`src/rtl/cam_data_fetch_if.sv`:
```
// ---------------------------------------------------------------------------
// cam_data_fetch_if
// Bundles the request, subarray-bank and readback signals of the CAM read
// fetch engine into one interface.
//   slave  : the fetch engine itself (cam_data_fetch)
//   master : whoever drives requests, models the subarrays and consumes words
// Signals:
//   start, base_row, num_vectors     fetch request
//   read_done_all, rd_data           subarray read strobes and shared read bus
//   chip_enable, rd_row              one-hot subarray select and row address
//   out_data/sub/row/err/valid/ready streamed word with valid/ready handshake
//   busy, done, done_all             progress status and pulses
//   timeout_err                      sticky missing-word flag
// ---------------------------------------------------------------------------
interface cam_data_fetch_if #(
  parameter int NUM_SUB = 16,
  parameter int DATA_W  = 16,
  parameter int ROW_W   = 5
);
  logic               start;
  logic [ROW_W-1:0]   base_row;
  logic [3:0]         num_vectors;
  logic [NUM_SUB-1:0] read_done_all;
  logic [DATA_W-1:0]  rd_data;
  logic [NUM_SUB-1:0] chip_enable;
  logic [ROW_W-1:0]   rd_row;
  logic [DATA_W-1:0]  out_data;
  logic [3:0]         out_sub;
  logic [ROW_W-1:0]   out_row;
  logic               out_err;
  logic               out_valid;
  logic               out_ready;
  logic               busy;
  logic               done;
  logic               done_all;
  logic               timeout_err;

  modport slave (
    input  start, base_row, num_vectors, read_done_all, rd_data, out_ready,
    output chip_enable, rd_row, out_data, out_sub, out_row, out_err,
           out_valid, busy, done, done_all, timeout_err
  );

  modport master (
    output start, base_row, num_vectors, read_done_all, rd_data, out_ready,
    input  chip_enable, rd_row, out_data, out_sub, out_row, out_err,
           out_valid, busy, done, done_all, timeout_err
  );
endinterface

```
`src/rtl/cam_data_fetch.sv`:
```
// ---------------------------------------------------------------------------
// cam_data_fetch
// Read-side fetch engine for the CAM subarray bank. Starting at a row, it
// selects each subarray in turn with a one-hot chip_enable, waits for that
// subarray's read_done, captures the shared read bus and streams the word out
// over valid/ready. A subarray that never answers yields a zero filler word
// flagged with out_err and sets the sticky timeout_err.
// Ports:
//   CLK     clock, rising edge
//   rst     synchronous active-low reset
//   io_bus  cam_data_fetch_if.slave (request, subarray bank, readback side)
// ---------------------------------------------------------------------------
module cam_data_fetch #(
  parameter int NUM_SUB = 16,
  parameter int DATA_W  = 16,
  parameter int ROW_W   = 5,
  parameter int TIMEOUT = 15
) (
  input  logic            CLK,
  input  logic            rst,
  cam_data_fetch_if.slave io_bus
);

  localparam int TMO_W = $clog2(TIMEOUT + 1);

  typedef enum logic [1:0] {
    IDLE,
    WAIT_ACK,
    OUT
  } state_t;

  state_t             r_state, w_state;
  logic [3:0]         r_numVec, w_numVec;
  logic [3:0]         r_rowCnt, w_rowCnt;
  logic [3:0]         r_subIdx, w_subIdx;
  logic [TMO_W-1:0]   r_tmoCnt, w_tmoCnt;
  logic [NUM_SUB-1:0] r_chipEn, w_chipEn;
  logic [ROW_W-1:0]   r_rdRow, w_rdRow;
  logic [DATA_W-1:0]  r_outData, w_outData;
  logic [3:0]         r_outSub, w_outSub;
  logic [ROW_W-1:0]   r_outRow, w_outRow;
  logic               r_outErr, w_outErr;
  logic               r_outValid, w_outValid;
  logic               r_done, w_done;
  logic               r_doneAll, w_doneAll;
  logic               r_tmoErr, w_tmoErr;
  logic               w_ack;

  // State and every output live in this single register bank so all outputs
  // come straight from flops; reset wipes everything, including any word
  // still waiting for the consumer.
  always_ff @(posedge CLK) begin
    if (!rst) begin
      r_state    <= IDLE;
      r_numVec   <= '0;
      r_rowCnt   <= '0;
      r_subIdx   <= '0;
      r_tmoCnt   <= '0;
      r_chipEn   <= '0;
      r_rdRow    <= '0;
      r_outData  <= '0;
      r_outSub   <= '0;
      r_outRow   <= '0;
      r_outErr   <= 1'b0;
      r_outValid <= 1'b0;
      r_done     <= 1'b0;
      r_doneAll  <= 1'b0;
      r_tmoErr   <= 1'b0;
    end else begin
      r_state    <= w_state;
      r_numVec   <= w_numVec;
      r_rowCnt   <= w_rowCnt;
      r_subIdx   <= w_subIdx;
      r_tmoCnt   <= w_tmoCnt;
      r_chipEn   <= w_chipEn;
      r_rdRow    <= w_rdRow;
      r_outData  <= w_outData;
      r_outSub   <= w_outSub;
      r_outRow   <= w_outRow;
      r_outErr   <= w_outErr;
      r_outValid <= w_outValid;
      r_done     <= w_done;
      r_doneAll  <= w_doneAll;
      r_tmoErr   <= w_tmoErr;
    end
  end

  // Next-state logic. Registers hold by default; done/done_all default low
  // so they only ever last one cycle. The timeout counter defaults to zero,
  // so it only grows while a subarray is being waited on and starts fresh on
  // every entry to WAIT_ACK. Only strobes from the currently selected
  // subarray count as an acknowledge. A timeout takes the same path as an
  // acknowledge but substitutes a zero word marked as an error.
  always_comb begin
    w_state    = r_state;
    w_numVec   = r_numVec;
    w_rowCnt   = r_rowCnt;
    w_subIdx   = r_subIdx;
    w_tmoCnt   = '0;
    w_chipEn   = r_chipEn;
    w_rdRow    = r_rdRow;
    w_outData  = r_outData;
    w_outSub   = r_outSub;
    w_outRow   = r_outRow;
    w_outErr   = r_outErr;
    w_outValid = r_outValid;
    w_done     = 1'b0;
    w_doneAll  = 1'b0;
    w_tmoErr   = r_tmoErr;
    w_ack      = |(io_bus.read_done_all & r_chipEn);

    unique case (r_state)
      IDLE: begin
        if (io_bus.start) begin
          w_tmoErr = 1'b0;
          if (io_bus.num_vectors != 4'd0) begin
            w_numVec = io_bus.num_vectors;
            w_rdRow  = io_bus.base_row;
            w_rowCnt = '0;
            w_subIdx = '0;
            w_chipEn = NUM_SUB'(1);
            w_state  = WAIT_ACK;
          end else begin
            w_doneAll = 1'b1;
          end
        end
      end

      WAIT_ACK: begin
        if (w_ack || (r_tmoCnt == TMO_W'(TIMEOUT - 1))) begin
          w_outData  = w_ack ? io_bus.rd_data : '0;
          w_outErr   = !w_ack;
          w_tmoErr   = r_tmoErr | !w_ack;
          w_outSub   = r_subIdx;
          w_outRow   = r_rdRow;
          w_outValid = 1'b1;
          w_chipEn   = '0;
          w_state    = OUT;
        end else begin
          w_tmoCnt = r_tmoCnt + TMO_W'(1);
        end
      end

      OUT: begin
        if (r_outValid && io_bus.out_ready) begin
          w_outValid = 1'b0;
          if (r_subIdx != 4'(NUM_SUB - 1)) begin
            w_subIdx = r_subIdx + 4'd1;
            w_chipEn = NUM_SUB'(1) << (r_subIdx + 4'd1);
            w_state  = WAIT_ACK;
          end else if (r_rowCnt != (r_numVec - 4'd1)) begin
            w_done   = 1'b1;
            w_rowCnt = r_rowCnt + 4'd1;
            w_rdRow  = r_rdRow + ROW_W'(1);
            w_subIdx = '0;
            w_chipEn = NUM_SUB'(1);
            w_state  = WAIT_ACK;
          end else begin
            w_done    = 1'b1;
            w_doneAll = 1'b1;
            w_state   = IDLE;
          end
        end
      end

      default: w_state = IDLE;
    endcase
  end

  assign io_bus.chip_enable = r_chipEn;
  assign io_bus.rd_row      = r_rdRow;
  assign io_bus.out_data    = r_outData;
  assign io_bus.out_sub     = r_outSub;
  assign io_bus.out_row     = r_outRow;
  assign io_bus.out_err     = r_outErr;
  assign io_bus.out_valid   = r_outValid;
  assign io_bus.busy        = (r_state != IDLE);
  assign io_bus.done        = r_done;
  assign io_bus.done_all    = r_doneAll;
  assign io_bus.timeout_err = r_tmoErr;

endmodule
```
`src/flat_wrapper.sv`:
```
// flat-port wrapper written by rule: the top's interface ports become plain ports
module cam_data_fetch_flat 
#(
  parameter int NUM_SUB = 16,
  parameter int DATA_W  = 16,
  parameter int ROW_W   = 5,
  parameter int TIMEOUT = 15
)
  (CLK, rst, io_bus_start, io_bus_base_row, io_bus_num_vectors, io_bus_read_done_all, io_bus_rd_data, io_bus_out_ready, io_bus_chip_enable, io_bus_rd_row, io_bus_out_data, io_bus_out_sub, io_bus_out_row, io_bus_out_err, io_bus_out_valid, io_bus_busy, io_bus_done, io_bus_done_all, io_bus_timeout_err);
  cam_data_fetch_if #(.NUM_SUB(NUM_SUB), .DATA_W(DATA_W), .ROW_W(ROW_W)) io_bus_i ();
  input  logic CLK;
  input  logic rst;
  input wire logic [$bits(io_bus_i.start)-1:0] io_bus_start;
  input wire logic [$bits(io_bus_i.base_row)-1:0] io_bus_base_row;
  input wire logic [$bits(io_bus_i.num_vectors)-1:0] io_bus_num_vectors;
  input wire logic [$bits(io_bus_i.read_done_all)-1:0] io_bus_read_done_all;
  input wire logic [$bits(io_bus_i.rd_data)-1:0] io_bus_rd_data;
  input wire logic [$bits(io_bus_i.out_ready)-1:0] io_bus_out_ready;
  output wire logic [$bits(io_bus_i.chip_enable)-1:0] io_bus_chip_enable;
  output wire logic [$bits(io_bus_i.rd_row)-1:0] io_bus_rd_row;
  output wire logic [$bits(io_bus_i.out_data)-1:0] io_bus_out_data;
  output wire logic [$bits(io_bus_i.out_sub)-1:0] io_bus_out_sub;
  output wire logic [$bits(io_bus_i.out_row)-1:0] io_bus_out_row;
  output wire logic [$bits(io_bus_i.out_err)-1:0] io_bus_out_err;
  output wire logic [$bits(io_bus_i.out_valid)-1:0] io_bus_out_valid;
  output wire logic [$bits(io_bus_i.busy)-1:0] io_bus_busy;
  output wire logic [$bits(io_bus_i.done)-1:0] io_bus_done;
  output wire logic [$bits(io_bus_i.done_all)-1:0] io_bus_done_all;
  output wire logic [$bits(io_bus_i.timeout_err)-1:0] io_bus_timeout_err;
  assign io_bus_i.start = io_bus_start;
  assign io_bus_i.base_row = io_bus_base_row;
  assign io_bus_i.num_vectors = io_bus_num_vectors;
  assign io_bus_i.read_done_all = io_bus_read_done_all;
  assign io_bus_i.rd_data = io_bus_rd_data;
  assign io_bus_i.out_ready = io_bus_out_ready;
  assign io_bus_chip_enable = io_bus_i.chip_enable;
  assign io_bus_rd_row = io_bus_i.rd_row;
  assign io_bus_out_data = io_bus_i.out_data;
  assign io_bus_out_sub = io_bus_i.out_sub;
  assign io_bus_out_row = io_bus_i.out_row;
  assign io_bus_out_err = io_bus_i.out_err;
  assign io_bus_out_valid = io_bus_i.out_valid;
  assign io_bus_busy = io_bus_i.busy;
  assign io_bus_done = io_bus_i.done;
  assign io_bus_done_all = io_bus_i.done_all;
  assign io_bus_timeout_err = io_bus_i.timeout_err;
  cam_data_fetch #(.NUM_SUB(NUM_SUB), .DATA_W(DATA_W), .ROW_W(ROW_W), .TIMEOUT(TIMEOUT)) u_core (.CLK(CLK), .rst(rst), .io_bus(io_bus_i));
endmodule
```
`config.mk`:
```
export PLATFORM = ihp-sg13g2
export DESIGN_NAME = cam_data_fetch_flat
export DESIGN_NICKNAME = d
export VERILOG_FILES = /design/src/rtl/cam_data_fetch_if.sv /design/src/rtl/cam_data_fetch.sv /design/src/flat_wrapper.sv
export SDC_FILE = /design/constraint.sdc
export NUM_CORES = 1
export LEC_CHECK = 0
export BUFFER_PORTS_ARGS = -buffer_cell sg13g2_buf_2
export CAP_MARGIN = 30
export CORE_MARGIN = 25
export CORE_UTILIZATION = 59
export CTS_BUF_LIST = sg13g2_buf_4 sg13g2_buf_8
export DETAILED_ROUTE_END_ITERATION = 16
export GPL_TIMING_DRIVEN = 0
export PLACE_DENSITY_LB_ADDON = 0.2
export SYNTH_ARGS = -nofsm -noshare
export SYNTH_HDL_FRONTEND = slang
export SYNTH_SLANG_ARGS = --single-unit
export TNS_END_PERCENT = 1
```
`constraint.sdc`:
```
create_clock -name CLK -period 2.4 [get_ports CLK]
set_clock_uncertainty 0.2 [all_clocks]
set_input_delay 0.36 -clock CLK [delete_from_list [all_inputs] [get_ports CLK]]
set_output_delay 0.36 -clock CLK [all_outputs]
set_load 0.03 [all_outputs]
```
# Yosys cells after proc, flatten, opt, wreduce, memory -nomap -nowiden
# Cells that the tools add are included.
[op_classes]
add_sub_neg = 5
eq_ne = 12
shift = 1
n_mux = 44
n_bitwise = 4
reduce_logical = 21
[op_table]
columns = ["cell", "n"]
rows = [
  ["$mux 16", 7],
  ["$pmux 16 s3", 1],
  ["$mux 4", 8],
  ["$mux 5", 5],
  ["$and 16x16->16", 1],
  ["$pmux 4 s2", 2],
  ["$reduce_or 16->1", 1],
  ["$shl 1x4->16 const A", 1],
  ["$add 4x1->4 const B", 3],
  ["$reduce_and 3->1", 4],
  ["$reduce_and 6->1", 2],
  ["$mux 1", 11],
  ["$mux 2", 5],
  ["$pmux 5 s2", 1],
  ["$ne 2x1->1 const B", 4],
  ["$reduce_bool 2->1", 4],
  ["$pmux 1 s2", 3],
  ["$pmux 2 s3", 1],
  ["$add 5x1->5 const B", 1],
  ["$reduce_and 5->1", 1],
  ["$eq 4x4->1 const B", 1],
  ["$ne 2x2->1 const B", 2],
  ["$ne 4x4->1", 1],
  ["$ne 4x4->1 const B", 1],
  ["other kinds (15)", 16],
]
[word_totals]
reg_bits = 69
out_inout_bits = 52
elab_cells = 102

# Depth between registers and ports, before layout
# Gate-level depths: netlist (run 1).
[logic_depth]
ltp_word = 6
depth_mapped = 9

# Least setup slack after synthesis (run 1)
# Ideal clock, no wire load.
[synth_path]
kind = "input to register"
startpoint = "in io_bus_read_done_all[9]"
endpoint = "reg u_core.r_outSub[0], in the netlist u_core.io_bus.out_sub[0]"
arrival_time_ps = 1266
required_time_ps = 2074
slack_ps = 808
stages = 8
n_path_buf = 2
cell_sequence = "a22oi_1 -> nand4_1 -> nor3_1 -> nand2b_1 -> buf_4 -> buf_4 -> nand2_1 -> a21oi_1"
[synth_via]
elab_chain_len = 4
[synth_rtl]
columns = ["element", "line_no", "rtl"]
rows = [
  ["start, declared", "flat_wrapper.sv:16", "input wire logic [$bits(io_bus_i.read_done_all)-1:0] io_bus_read_done_all;"],
  ["$and 16x16->16", "cam_data_fetch.sv:110", "w_ack = |(io_bus.read_done_all & r_chipEn);"],
  ["$reduce_or 16->1", "cam_data_fetch.sv:110", ""],
  ["$logic_or 1x1->1", "cam_data_fetch.sv:130", "if (w_ack || (r_tmoCnt == TMO_W'(TIMEOUT - 1))) begin"],
  ["$reduce_and 2->1 (no line)", "--", ""],
  ["end signal, assigned", "cam_data_fetch.sv:78", "r_outSub <= w_outSub;"],
  ["end, declared", "cam_data_fetch.sv:40", "logic [3:0] r_outSub, w_outSub;"],
]
# Every way passes these cells.
# A chain may end at the register's enable or synchronous reset.

# Worst setup path in the final report (run 1)
[layout_path]
startpoint = "reg u_core.r_chipEn[4], in the netlist u_core.io_bus.chip_enable[4]"
endpoint = "reg u_core.r_outData[9], in the netlist u_core.io_bus.out_data[9]"
[layout_via]
elab_chain_len = 4
elab_cells_between_ends = 5
cone_classes = "mux (1); bitwise (1); reduce/logical (3)"
[layout_rtl]
columns = ["element", "line_no", "rtl"]
rows = [
  ["start, declared", "cam_data_fetch.sv:37", "logic [NUM_SUB-1:0] r_chipEn, w_chipEn;"],
  ["start signal, assigned", "cam_data_fetch.sv:75", "r_chipEn <= w_chipEn;"],
  ["$and 16x16->16 *", "cam_data_fetch.sv:110", ""],
  ["$reduce_or 16->1 *", "cam_data_fetch.sv:110", ""],
  ["$logic_or 1x1->1", "cam_data_fetch.sv:130", ""],
  ["$reduce_and 2->1 (no line)", "--", ""],
  ["end signal, assigned", "cam_data_fetch.sv:77", "r_outData <= w_outData;"],
  ["end, declared", "cam_data_fetch.sv:39", "logic [DATA_W-1:0] r_outData, w_outData;"],
]
# Every way passes the cells marked *; elsewhere a longest branch is shown, timed or not.

==> impl_metrics.ini, run 1 <==
[status]
run_status = finished, violations left
violations = max-fanout violations

[worst_setup_path]
worstPathRequired_ps = 2400
worst_r2r_endpoint = u_core.io_bus.out_data[9]$_SDFFE_PN0P_
r2r_cells = 10
r2r-start = u_core.io_bus.chip_enable[4]$_SDFFE_PN0P_
endpoint = u_core.io_bus.out_data[9]$_SDFFE_PN0P_
cp-start-kind = register
cp_max_fo = 8
criticalPathCategory = register to register
cp.arrival_ps = 2120
reg2reg_slack_ps = 280
end_kind = register
cp-startpoint = u_core.io_bus.chip_enable[4]$_SDFFE_PN0P_

[route]
viasPerCell = 5.78
finalWirelength_um = 15200
wire_per_inst_um = 25.0
ant_nets = 0
drt-pass1-iter-count = 5
vias = 3497
drc = 0
drt_iter0_markers = 360

[power_and_ir_drop]
power_density_nw_per_um2 = 318
leakagePower_nw = 163
power_mw = 2.64
vdd_drop_max_v = 0.00413

[global_routing]
grt_pass1_vias = 3418
grt_use_total_pct = 8.87
antenna_found_initial = 0
grt_start_max_net_pins = 17
grt_pass1_wl_um = 23300
grt.overflow.total = 0

[yosys]
yosys.area.top_type = dfrbpq_1
synth_xor_area_share_pct = 1.87
syn_inst = 384
synthMuxAreaShare_pct = 0
synthSimpleGateAreaFrac_pct = 23.9
synth_area_um2 = 6210
synth_comb_area_leader = simple AND/OR/NAND/NOR gates
synth.avg_cell_area_um2 = 16.2
yosysWarningCount = 1
synthFlopType = dfrbpq_1
ys_seq_elements = 69
synth.top_cell.area_share_pct = 54.4
synth_compound_area_share_pct = 15.4
ys_seq_area_share_pct = 54.4
synthDistinctLibCells = 27
synthTopCellsByArea = dfrbpq_1 (54%), a22oi_1 (5.4%), a21oi_1 (5.4%)

[sta]
hold_viol = 0
rsz0062_at_grt = no
setup_violations = 0
fmax_mhz = 471
min_period_over_period_pct = 88.4
max_slew_margin_pct = 86.8
timing.hold.ws_ps = 17.5
drv_fanout = 1
setup_total_negative_slack_ps = 0
final_max_slew_viol_count = 0
max_slew.worst_pin.slew_ps = 330
fin_crit_ps = 2120

[clock_network]
htreeDepth = 4
clock-sinks = 69
clk_pin_slew_ps = 30
cts_setup_buffers = 0
cts_tree = built
clockBufferDepth = 2
cts_inserted_buffers = 17
cts-root-buf = buf_4
cts_resized = 0
clock_latency_ps = 330

[finish]
drive_above_1_share_pct = 20.0
final_area_um2 = 8310
n_antenna_cell = 0
final_cell_mix = buf_2 (100), dfrbpq_1 (69), tiehi (69)
final_common_cell = buf_2
final_nets = 641
syn_to_final_growth_pct = 33.8
final_core_util_pct = 83.1

[place]
io_buffers = 96
place_congestion = 0.540
post-dp-hpwl_um = 12100
place_area_um2 = 7730

[die]
die_y_um = 153
initial_core_util_pct = 62.1
taps = 0
die_x_um = 153
ios = 97
num_rows = 26
die_area_um2 = 23300
core_area_um2 = 10000

[min_path]
hold_path_class = input pin to register

[flow_run]
cap_viol_max_count = 0
## synth_stat cells, types with 2 or more instances
| cell type | number |
|---|---|
| a21o_1 | 6 |
| a21oi_1 | 37 |
| a22oi_1 | 31 |
| and2_1 | 11 |
| buf_1 | 14 |
| buf_2 | 4 |
| buf_4 | 2 |
| dfrbpq_1 | 69 |
| inv_1 | 14 |
| nand2_1 | 39 |
| nand2b_1 | 23 |
| nand3_1 | 21 |
| nand4_1 | 9 |
| nor2_1 | 43 |
| nor2b_1 | 2 |
| nor3_1 | 18 |
| nor4_1 | 2 |
| o21ai_1 | 23 |
| or4_1 | 2 |
| xnor2_1 | 3 |
| xor2_1 | 5 |
## state kept, by name (all words and copies together) (netlist names), 2 cells and up
name,flops
u_core.io_bus.chip_enable,16
u_core.io_bus.out_data,16
u_core.io_bus.out_row,5
u_core.io_bus.rd_row,5
u_core.io_bus.out_sub,4
u_core.r_numVec,4
u_core.r_rowCnt,4
u_core.r_subIdx,4
u_core.r_tmoCnt,4
u_core.r_state,2
## worst min-delay path by stage
stage,startpoint,end,slack [ps],cells past startpoint
2_1_floorplan,u_core.r_state[0]$_SDFFE_PN0P_,u_core.io_bus.done_all$_SDFF_PN0_,70,1
3_3_place_gp,u_core.io_bus.timeout_err$_SDFFE_PN0P_,u_core.io_bus.timeout_err$_SDFFE_PN0P_,80,2
3_5_place_dp,u_core.io_bus.timeout_err$_SDFFE_PN0P_,u_core.io_bus.timeout_err$_SDFFE_PN0P_,80,2
4_1_cts,io_bus_rd_data[13],u_core.io_bus.out_data[13]$_SDFFE_PN0P_,1,3
5_1_grt,io_bus_rd_data[3],u_core.io_bus.out_data[3]$_SDFFE_PN0P_,5,3
6_report,io_bus_rd_data[14],u_core.io_bus.out_data[14]$_SDFFE_PN0P_,20,3
## per-layer routing
metal	GRT usage, %	vias to the layer above	wire [µm]
Metal2	23.8	1562	8050
Metal1	-	1764	-
Metal3	12.8	164	6270
Metal5	0	-	59
Metal4	0.154	7	768
## cells by family after synthesis
family                    count (synthesis)
AOI/OAI and AO/OA                        97
buffers and inverters                    35
and+or+nand+nor                         174
xor gates and xnor gates                  8
DFF                                      69
other                                     1
## critical path, cell delays in order, from the launching register on
cell      delay, ps
dfrbpq_1        200
a22oi_1         100
nand4_1         290
nor3_1          300
nand2b_1        140
buf_4           100
buf_1           170
buf_4           150
buf_1           160
a22oi_1         110
nor2_1           70
## timing repair
action / in CTS / in global routing
endpoints found under the hold margin: 7 / 1
setup endpoints to repair: 0 / 0
hold buffers: 7 / 1
## metrics by stage
step / instances / setup slack (ps)
2_1_floorplan: 452 / 808
6_report: 605 / 277
3_3_place_gp: 548 / 512
4_1_cts: 604 / 312
5_1_grt: 605 / 159
3_5_place_dp: 569 / 77.1
## cell type report
class,count,area [µm²]
sequential,69,3380
timing repair buffer,125,1150
clock buffer,17,392
buffer,21,191
multi-input combinational,279,2560
inverter,14,76.2
clock inverter,11,59.9
fill,382,1690
tie,69,501
## where the power goes
group | total (mW) | internal (mW) | switching [mW]
registers | 1.60 | 1.59 | 0.0160
logic | 0.200 | 0.0798 | 0.120
clock network | 0.840 | 0.515 | 0.325
(Power assumes the default switching activity.)
==> run 2, diff against run 1 <==
--- a/config.mk
+++ b/config.mk
@@ -5,14 +5,17 @@
 export SDC_FILE = /design/constraint.sdc
 export NUM_CORES = 1
 export LEC_CHECK = 0
+export ABC_AREA = 0
 export BUFFER_PORTS_ARGS = -buffer_cell sg13g2_buf_2
 export CAP_MARGIN = 30
 export CORE_MARGIN = 25
 export CORE_UTILIZATION = 59
 export CTS_BUF_LIST = sg13g2_buf_4 sg13g2_buf_8
+export CTS_CLUSTER_SIZE = 4
 export DETAILED_ROUTE_END_ITERATION = 16
 export GPL_TIMING_DRIVEN = 0
 export PLACE_DENSITY_LB_ADDON = 0.2
+export RECOVER_POWER = 50
 export SYNTH_ARGS = -nofsm -noshare
 export SYNTH_HDL_FRONTEND = slang
 export SYNTH_SLANG_ARGS = --single-unit
==> run 2 against run 1 <==
The run still ends with max-fanout violations unresolved; utilization is 0.98 points lower; sequential power about the same; global-route usage did not move; cell count unchanged; worst hold slack gained 2.7 ps; first-iteration DRC count shrank 2.2%; combinational power about the same; count of clock-buffer cells in the layout stayed put; routed wire length hardly changed; sequential share of layout area grew 0.49 points; setup slack got worse by 29 ps; final area fell by 1.2%; critical path type unchanged; critical endpoint unchanged.
==> impl_metrics.ini, run 2 (same netlist as run 1, synthesis figures left out) <==
[sta]
setup_total_negative_slack_ps = 0
fmax_mhz = 465
fin_crit_ps = 2150
drv_fanout = 1
rsz0062_at_grt = no
final_max_slew_viol_count = 0
max_slew_margin_pct = 86.6
max_slew.worst_pin.slew_ps = 335
min_period_over_period_pct = 89.6
setup_violations = 0
hold_viol = 0

[finish]
final_cell_mix = buf_1 (89), dfrbpq_1 (69), tiehi (69)
syn_to_final_growth_pct = 32.2
drive_above_1_share_pct = 11.1
final_core_util_pct = 82.1
n_antenna_cell = 0
final_nets = 641
final_common_cell = buf_1

[die]
ios = 97
die_x_um = 153
core_area_um2 = 10000
die_y_um = 153
initial_core_util_pct = 62.1
taps = 0
die_area_um2 = 23300
num_rows = 26

[route]
finalWirelength_um = 15200
drt-pass1-iter-count = 5
vias = 3493
wl_metal4_um = 748
drc = 0
drt-metal2-wl_um = 8100
drt_iter0_markers = 352
routed-wl-metal3_um = 6290
ant_nets = 0
viasPerCell = 5.77
wire_per_inst_um = 25.1

[worst_setup_path]
cp-startpoint = u_core.io_bus.chip_enable[4]$_SDFFE_PN0P_
cp.arrival_ps = 2150
worstPathRequired_ps = 2400
criticalPathCategory = register to register
reg2reg_slack_ps = 250
max_stage_delay_ps = 310
critPathTopFamily = simple AND/OR/NAND/NOR gates
r2r_cells = 10
crit_buf_inv = 4
worst_r2r_endpoint = u_core.io_bus.out_data[9]$_SDFFE_PN0P_
cp_cell_sequence = a22oi_1 > nand4_1 > nor3_1 > nand2b_1 > buf_4 > buf_1 > buf_4 > buf_1 > a22oi_1 > nor2_1
endpoint = u_core.io_bus.out_data[9]$_SDFFE_PN0P_
cp_max_fo = 8
r2r-start = u_core.io_bus.chip_enable[4]$_SDFFE_PN0P_
cp-start-kind = register
end_kind = register
cp.depth = 10
slowest_stage = nand4_1

[global_routing]
metal3_usage_pct = 12.8
grt_pass1_wl_um = 23300
antenna_found_initial = 0
busiest_layer = Metal2
grt_start_max_net_pins = 17
grt_use_total_pct = 8.87
metal4_usage_pct = 0.154
gr-usage-metal2_pct = 23.8
grt_pass1_vias = 3418
grt.overflow.total = 0

[status]
violations = max-fanout violations
run_status = finished, violations left

[clock_network]
clock_latency_ps = 330
clockBufferDepth = 2
clock-sinks = 69
cts_tree = built
cts_inserted_buffers = 17
cts_resized = 0
clk_pin_slew_ps = 30
htreeDepth = 4
cts-root-buf = buf_4

[power_and_ir_drop]
vdd_drop_max_v = 0.00435
power_density_nw_per_um2 = 321
leakagePower_nw = 160

[flow_run]
cap_viol_max_count = 0

[place]
place_congestion = 0.540
io_buffers = 96
post-dp-hpwl_um = 12100

[min_path]
hold_path_class = input pin to register
[run 2: how the worst min path moves through the flow]
| stage | start | end | slack, ps | cells past startpoint |
|---|---|---|---|---|
| after floorplan | u_core.r_state[0]$_SDFFE_PN0P_ | u_core.io_bus.done_all$_SDFF_PN0_ | 70 | 1 |
| after global placement | u_core.io_bus.timeout_err$_SDFFE_PN0P_ | u_core.io_bus.timeout_err$_SDFFE_PN0P_ | 80 | 2 |
| after detailed placement | u_core.io_bus.timeout_err$_SDFFE_PN0P_ | u_core.io_bus.timeout_err$_SDFFE_PN0P_ | 80 | 2 |
| after CTS | io_bus_rd_data[13] | u_core.io_bus.out_data[13]$_SDFFE_PN0P_ | 1 | 3 |
| after global routing | io_bus_rd_data[3] | u_core.io_bus.out_data[3]$_SDFFE_PN0P_ | 5 | 3 |
| final | io_bus_rd_data[14] | u_core.io_bus.out_data[14]$_SDFFE_PN0P_ | 20 | 3 |
[run 2: final cells by class]
cell class | count | area (µm²)
tie cells | 69 | 501
repair buffers | 125 | 1060
flip-flops and latches | 69 | 3380
clock buffers | 17 | 392
multi-input cells | 279 | 2560
fillers | 414 | 1790
clock inverters | 11 | 59.9
plain buffers | 21 | 185
inverters | 14 | 76.2
[run 2: where the power goes]
| group | internal (mW) | switching (mW) | total (mW) |
|---|---|---|---|
| Sequential | 1.59 | 0.0157 | 1.60 |
| Clock | 0.515 | 0.324 | 0.839 |
| Combinational | 0.0761 | 0.120 | 0.197 |
| Total | 2.18 | 0.460 | 2.64 |
[run 2: through the flow]
step / power, mW / std cells / area [µm²] / hold WS, ps / setup slack (ps)
finish: 2.64 / 605 / 8210 / 20.2 / 249
global placement: 1.79 / 548 / 7580 / 77.7 / 512
global route: 2.72 / 605 / 8210 / 5.49 / 160
CTS: 2.65 / 604 / 8290 / 1.45 / 312
detailed placement: 1.80 / 569 / 7730 / 80.6 / 77.1
floorplan: 1.72 / 452 / 6700 / 72.7 / 808
[run 2: layer usage]
layer,share of wire [%],vias up
Metal5,0.21,-
Metal4,4.9,5
Metal3,41,160
Metal2,53,1567
Metal1,-,1761
[run 2: what timing repair did]
action | 4_1_cts | 5_1_grt
setup endpoints to repair | 0 | 0
hold buffers | 7 | 1
setup buffers | 0 | 0
endpoints found under the hold margin | 7 | 1
[run 2: worst min-delay path: cells and delay by family]
kind | cells | cell delay, ps
buf+inv | 1 | 60
compound gates | 1 | 60
simple gates | 1 | 40
